===== config.mk =====
export PLATFORM = asap7
export DESIGN_NAME = int_div_dispatch
export DESIGN_NICKNAME = d
export VERILOG_FILES = /design/src/rtl/int_div_dispatch.sv
export SDC_FILE = /design/constraint.sdc
export NUM_CORES = 1
export LEC_CHECK = 0
export ABC_AREA = 1
export BUFFER_PORTS_ARGS = -buffer_cell BUFx4_ASAP7_75t_R
export CORE_ASPECT_RATIO = 0.5
export CORE_MARGIN = 0.5
export CORE_UTILIZATION = 50
export CORNER = WC
export CTS_BUF_LIST = BUFx16f_ASAP7_75t_R
export CTS_CLUSTER_SIZE = 16
export DETAILED_ROUTE_END_ITERATION = 16
export PLACE_DENSITY_LB_ADDON = 0.2
export SLEW_MARGIN = 25
export SYNTH_ARGS = -nofsm -noshare
export SYNTH_HDL_FRONTEND = slang
export SYNTH_SLANG_ARGS = --single-unit

===== constraint.sdc =====
# times in ps, capacitances in fF
create_clock -name clk -period 1330 [get_ports clk]
set_input_delay 199.5 -clock clk [delete_from_list [all_inputs] [get_ports clk]]
set_output_delay 199.5 -clock clk [all_outputs]
set_load 2 [all_outputs]

===== src/rtl/int_div_dispatch.sv =====
// Issues divide/remainder requests to the multi-cycle unsigned divider: it takes
// operand magnitudes, sign-corrects the result, and resolves divide-by-zero/overflow locally.
module int_div_dispatch #(
  parameter int DATA_WIDTH    = 32,
  parameter int NUM_REGS      = 32,
  parameter int REG_SEL_WIDTH = $clog2(NUM_REGS)
) (
  input  logic                     clk,
  input  logic                     rst_n,
  input  logic                     req_valid,
  output logic                     req_ready,
  input  logic [1:0]               req_op,
  input  logic [REG_SEL_WIDTH-1:0] req_rd,
  input  logic [DATA_WIDTH-1:0]    req_a,
  input  logic [DATA_WIDTH-1:0]    req_b,
  output logic                     div_req,
  output logic [DATA_WIDTH-1:0]    div_a,
  output logic [DATA_WIDTH-1:0]    div_b,
  input  logic                     div_ack,
  input  logic [DATA_WIDTH-1:0]    div_quotient,
  input  logic [DATA_WIDTH-1:0]    div_remainder,
  output logic                     wb_valid,
  input  logic                     wb_ready,
  output logic [REG_SEL_WIDTH-1:0] wb_rd,
  output logic [DATA_WIDTH-1:0]    wb_data,
  output logic                     busy
);
  typedef enum logic [1:0] {S_IDLE, S_ISSUE, S_WAIT, S_WB} state_t;

  localparam logic [DATA_WIDTH-1:0] MOST_NEG = {1'b1, {(DATA_WIDTH-1){1'b0}}};
  localparam logic [DATA_WIDTH-1:0] ONE      = {{(DATA_WIDTH-1){1'b0}}, 1'b1};

  state_t r_state, w_state_nxt;

  logic                     r_is_rem, r_a_neg, r_b_neg;
  logic [REG_SEL_WIDTH-1:0] r_rd;
  logic [DATA_WIDTH-1:0]    r_div_a, r_div_b, r_wb_data;

  logic                     w_accept, w_signed, w_rem, w_a_neg, w_b_neg;
  logic                     w_div_zero, w_ovf, w_special, w_neg_res;
  logic [DATA_WIDTH-1:0]    w_a_mag, w_b_mag, w_special_res, w_raw, w_res;

  // op[0] selects signed, op[1] selects remainder
  assign w_accept  = req_valid && (r_state == S_IDLE);
  assign w_signed  = req_op[0];
  assign w_rem     = req_op[1];
  assign w_a_neg   = w_signed & req_a[DATA_WIDTH-1];
  assign w_b_neg   = w_signed & req_b[DATA_WIDTH-1];
  assign w_a_mag   = w_a_neg ? (~req_a + ONE) : req_a;
  assign w_b_mag   = w_b_neg ? (~req_b + ONE) : req_b;

  assign w_div_zero    = (req_b == '0);
  assign w_ovf         = w_signed && (req_a == MOST_NEG) && (req_b == '1);
  assign w_special     = w_div_zero || w_ovf;
  assign w_special_res = w_div_zero ? (w_rem ? req_a : '1) : (w_rem ? '0 : req_a);

  // Remainder takes the dividend's sign; quotient is negative when signs differ.
  assign w_raw     = r_is_rem ? div_remainder : div_quotient;
  assign w_neg_res = r_is_rem ? r_a_neg : (r_a_neg ^ r_b_neg);
  assign w_res     = w_neg_res ? (~w_raw + ONE) : w_raw;

  always_ff @(posedge clk or negedge rst_n) begin
    if (!rst_n) r_state <= S_IDLE;
    else        r_state <= w_state_nxt;
  end

  always_comb begin
    w_state_nxt = r_state;
    case (r_state)
      S_IDLE:  if (w_accept) w_state_nxt = w_special ? S_WB : S_ISSUE;
      S_ISSUE: w_state_nxt = S_WAIT;
      S_WAIT:  if (div_ack) w_state_nxt = S_WB;
      S_WB:    if (wb_ready) w_state_nxt = S_IDLE;
      default: w_state_nxt = S_IDLE;
    endcase
  end

  always_ff @(posedge clk or negedge rst_n) begin
    if (!rst_n) begin
      r_is_rem  <= 1'b0;
      r_a_neg   <= 1'b0;
      r_b_neg   <= 1'b0;
      r_rd      <= '0;
      r_div_a   <= '0;
      r_div_b   <= '0;
      r_wb_data <= '0;
    end else begin
      if (w_accept) begin
        r_is_rem <= w_rem;
        r_a_neg  <= w_a_neg;
        r_b_neg  <= w_b_neg;
        r_rd     <= req_rd;
        r_div_a  <= w_a_mag;
        r_div_b  <= w_b_mag;
        if (w_special) r_wb_data <= w_special_res;
      end
      if ((r_state == S_WAIT) && div_ack) r_wb_data <= w_res;
    end
  end

  assign req_ready = (r_state == S_IDLE);
  assign busy      = (r_state != S_IDLE);
  assign div_req   = (r_state == S_ISSUE);
  assign wb_valid  = (r_state == S_WB);
  assign div_a     = r_div_a;
  assign div_b     = r_div_b;
  assign wb_rd     = r_rd;
  assign wb_data   = r_wb_data;
endmodule

==> flow_summary.toml, run 1 <==
[status]
outcome = "finished clean"

[timing]
max_freq_mhz = 1290
finalHoldViolCount = 0
clock_skew_ps = 5.70
finalCriticalPeriod_ps = 772
drv_slew = 0
slew_headroom_pct = 30.7
fin_crit_sh_pct = 58.1
fin_setup_tns_ps = 0
worstMarginPinSlew_ps = 222
rsz0062_at_grt = "false"
setup_viol = 0

[clocking]
cts_setup_buffers = 0
cts.reportedPaths.clkPinSlew_ps = 20
cts_tree = "built"
cts_hold_buf = 0
clock_latency_ps = 71
clockBufferDepth = 2
cts_sinks = 106
ctsHtreeMaxLevel = 3
cts.repair.resized = 0
cts-buffers-inserted = 9
cts_root_buffer = "BUFx16f"

[job]
max_cap_violations = 0

[finish]
area_growth_syn_to_layout_pct = 23.8
fin_util_pct = 62.7
final_cell_mix = "BUFx4, INVx1, NAND2x1"
final_common_cell = "BUFx4"
antenna_cells = 0
layout-drive-gt1-share_pct = 25.7
instances_no_fill = 1686
nNetsFinal = 1733

[global_route]
grt_pass1_vias = 10978
grt_max_degree = 72
grt_usage_pct = 13.0
overflow = 0
grt_pass1_wl_microns = 5350

[route]
ant_nets = 0
drtIter0Drc = 240
drc = 0
wl_m2_microns = 1310
wl_per_cell_microns = 2.02
drt-total-wl_microns = 3410
wl_m3_microns = 1600
avgViaCountPerCell = 6.93
wl_m4_microns = 359
dr.pass1.iters = 4
vias = 11692

[synthesis]
yosys-top-cells-area = "DFFASRHQNx1, NAND2x1, NOR2x1"
syn_area_per_cell_sq_um = 0.114
syn_area_sq_um = 144
synth_cell_types = 34
yosysTopAreaCell = "DFFASRHQNx1"
synthFlopType = "DFFASRHQNx1"
ys_seq_area_share_pct = 27.9
synth_cells = 1270
yosysWarningCount = 1
synth_top_cell_area_share_pct = 27.9
ys_ff_latch = 106
postSynth.asyncResetShare_pct = 100

[worst_setup_path]
critPathMostFrequentCell = "BUFx10"
max_stage_delay_ps = 119
crit_fanout = 25
cp-start-kind = "input pin"
path_cells = "BUFx4 -> AND3x1 -> INVx2 -> AOI21x1 -> NOR2x2 -> BUFx10 -> BUFx10 -> OAI21x1"
r2r_slack_ps = 602
critical_path_arrival_ps = 806
crit_required_ps = 1364
crit_type = "in2reg"
end_kind = "flip-flop"
crit_slowest_cell = "AOI21x1"

[floorplanning]
die-area_sq_um = 325
num_rows = 44
core_area_sq_um = 285
start_util_pct = 50.6
die_h_microns = 13.0
pin_count = 245
die_w_microns = 25.0

[placement]
dp.cells = 1664
gp_congestion = 0.614
hpwlAfterDp_microns = 2800
port_buffers = 244

[power_and_ir_drop]
irDropWorstVdd_mv = 1.08
power.leakage_nw = 1850
cellPowerDensity_nw_per_um2 = 3300

[hold_path]
worstHoldPathType = "reg2reg"
## layout make-up
class | count | area [sq um]
fill | 1618 | 106
multi-input combinational | 884 | 89.8
sequential | 106 | 40.2
timing repair buffer | 267 | 27.7
inverter | 219 | 9.64
tie | 106 | 4.64
clock buffer | 9 | 2.89
tap | 88 | 2.57
clock inverter | 7 | 1.12
## power by group
part | leakage (nW) | switching (mW) | total, mW | internal (mW)
Combinational | 1530 | 0.203 | 0.374 | 0.169
Sequential | 241 | 0.0205 | 0.143 | 0.123
Clock | 76.3 | 0.0317 | 0.0709 | 0.0391
## final timing paths
kind,startpoint,endpoint,cells after the start
setup / recovery,req_valid,wb_data[9]$_DFFE_PN0P_,8
hold / removal,div_a[2]$_DFFE_PN0P_,div_a[2]$_DFFE_PN0P_,1
setup reg to reg,r_is_rem$_DFFE_PN0P_,wb_data[25]$_DFFE_PN0P_,11
hold reg to reg,div_a[2]$_DFFE_PN0P_,div_a[2]$_DFFE_PN0P_,1
max in group asynchronous,rst_n,r_b_neg$_DFFE_PN0P_,5
min in group asynchronous,rst_n,wb_data[9]$_DFFE_PN0P_,1
## Yosys cell counts (all sizes together), types with 3 or more instances
library cell	instances
INV	219
NAND2	174
NOR2	174
AO21	127
DFFASRHQN	106
OAI21	95
AOI21	88
BUF	60
XOR2	42
AND3	32
AND2	30
OA21	29
OR3	21
NAND3	14
AND4	12
NOR3	10
XNOR2	10
OR2	8
AOI22	5
OR4	4
AO22	3
## worst max-delay path: cells and delay by family
family | cells | cell delay (ps)
buf+inv | 4 | 271
simple gates | 2 | 173
compound gates | 2 | 141
## cells by family after synthesis
kind of cell	count (synthesis)	share of synthesized area (%)
XOR/XNOR	52	5.78
AND/OR/NAND/NOR	481	30.8
buffers and inverters	279	9.84
AO/OA/AOI/OAI	351	25.7
other	1	0.0303
flip-flops	106	27.9
## per-stage QoR
step                power, mW  worst slack [ps]  hold WS (ps)  area [sq um]
finish                  0.588               558          85.4           179
floorplan               0.415               679          79.1           149
detailed placement      0.516               495          84.4           174
global placement        0.511               422          84.9           173
CTS                     0.588               528          85.8           178
global route            0.612               540          88.9           179
## state kept, by name (all words and copies together), names as in the netlist
register / cells
div_a: 32
wb_data: 32
r_b_neg: 1
r_is_rem: 1
div_b: 32
r_a_neg: 1
r_state: 2
wb_rd: 5
## metal layers
layer	up-vias	global-route usage [%]	part of all wire, %
M4	186	2.95	11
M5	0	3.34	4.1
M2	6189	32.0	38
M1	4551	-	-
M3	766	25.3	47
M6	0	0	0
M7	-	0	0
Power figures use the tool's default switching activity.
==> inputs of run 2 (changes only) <==
==> constraint.sdc (replaced) <==
# times in ps, capacitances in fF
create_clock -name clk -period 730 [get_ports clk]
set_input_delay 109.5 -clock clk [delete_from_list [all_inputs] [get_ports clk]]
set_output_delay 109.5 -clock clk [all_outputs]
set_load 2 [all_outputs]
==> run 2 against run 1 <==
Compared with the run above:
- combinational power up 81%
- via count is 0.35% higher
- flip-flop and latch count unchanged
- largest power group unchanged
- critical endpoint is now wb_data[31]$_DFFE_PN0P_
==> flow_summary.toml, run 2 (synthesis results as in run 1) <==
[placement]
hpwlAfterDp_microns = 2840
place_area_sq_um = 174
port_buffers = 244
dp.cells = 1666
gp_congestion = 0.606
pre_cts_ws_ps = 113

[worst_setup_path]
critical_path_arrival_ps = 640
crit_type = "reg2reg"
cp-start-kind = "flip-flop"
crit_fanout = 36
end_kind = "flip-flop"
crit_required_ps = 764

[route]
drc = 0
drtIter0Drc = 251
drt-total-wl_microns = 3480
wl_m2_microns = 1340
avgViaCountPerCell = 6.98
vias = 11733
ant_nets = 0
wl_per_cell_microns = 2.07
wl_m3_microns = 1640
wl_m4_microns = 353
dr.pass1.iters = 4

[global_route]
grt_max_degree = 74
grt_pass1_vias = 10740
overflow = 0
grt_pass1_wl_microns = 5350
grt_usage_pct = 13.2

[power_and_ir_drop]
power.leakage_nw = 1820
p_total_mw = 1.06
irDropWorstVdd_mv = 1.81
cellPowerDensity_nw_per_um2 = 5990

[timing]
finalHoldViolCount = 0
finalCriticalPeriod_ps = 606
max_freq_mhz = 1650
rsz0062_at_grt = "false"
fin_ws_ps = 124
fin_crit_sh_pct = 83.0
clock_skew_ps = 7.11
drv_slew = 0
setup_viol = 0
hold_ws_ps = 57.8
worstMarginPinSlew_ps = 275
slew_headroom_pct = 14.2
fin_setup_tns_ps = 0

[clocking]
cts_setup_buffers = 0
clock_latency_ps = 73
cts.repair.resized = 0
cts_tree = "built"
cts.reportedPaths.clkPinSlew_ps = 20
ctsHtreeMaxLevel = 3
cts_root_buffer = "BUFx16f"
cts-buffers-inserted = 9
clockBufferDepth = 2
cts_sinks = 106
cts_hold_buf = 0

[floorplanning]
pin_count = 245
num_rows = 44
core_area_sq_um = 285
die-area_sq_um = 325
start_util_pct = 50.6
die_h_microns = 13.0
die_w_microns = 25.0

[finish]
finish.instance_area_sq_um = 177
instances_no_fill = 1682
final_cell_mix = "BUFx4, INVx1, NAND2x1"
layout-drive-gt1-share_pct = 25.5
fin_util_pct = 62.2
antenna_cells = 0
final_common_cell = "BUFx4"
area_growth_syn_to_layout_pct = 22.8
nNetsFinal = 1729

[status]
outcome = "finished clean"

[job]
max_cap_violations = 0

[hold_path]
worstHoldPathType = "in2async"
run 2: final cells by class:
type / count / area, sq um
fillers: 1646 / 108
well taps: 88 / 2.57
tie cells: 106 / 4.64
clock buffers: 9 / 2.89
repair buffers: 263 / 26.7
inverters: 219 / 9.64
flip-flops and latches: 106 / 40.2
multi-input cells: 884 / 89.8
clock inverters: 7 / 0.773
run 2: per-layer routing:
metal	up-vias	track usage, %
M1	4543	-
M2	6290	32.2
M3	713	25.6
M4	185	3.15
M5	2	3.19
M6	0	0
M7	-	0
run 2: where the power goes:
group	switching [mW]	internal (mW)
sequential	0.0371	0.223
clock	0.0554	0.0696
combinational	0.370	0.304
run 2: worst paths after layout:
path	startpoint	endpoint	slack, ps	cells after the start
max in group asynchronous	rst_n	div_b[9]$_DFFE_PN0P_	485	2
min in group clk	req_rd[3]	wb_rd[3]$_DFFE_PN0P_	83	2
worst min-delay path	rst_n	wb_data[10]$_DFFE_PN0P_	58	1
worst min register to register	div_a[2]$_DFFE_PN0P_	div_a[2]$_DFFE_PN0P_	85	1
worst max-delay path	r_is_rem$_DFFE_PN0P_	wb_data[31]$_DFFE_PN0P_	124	12
worst max register to register	r_is_rem$_DFFE_PN0P_	wb_data[31]$_DFFE_PN0P_	124	12
run 2: critical path: stages, from the launching register on:
cell and delay (ps):
DFFASRHQNx1 92, BUFx6f 52, BUFx5 79, AND2x2 56, AOI21x1 43, AND2x2 56, AND2x2 40, NAND2x1 16
OAI21x1 33, INVx1 23, OAI21x1 22, AOI21x1 22, OAI21x1 20
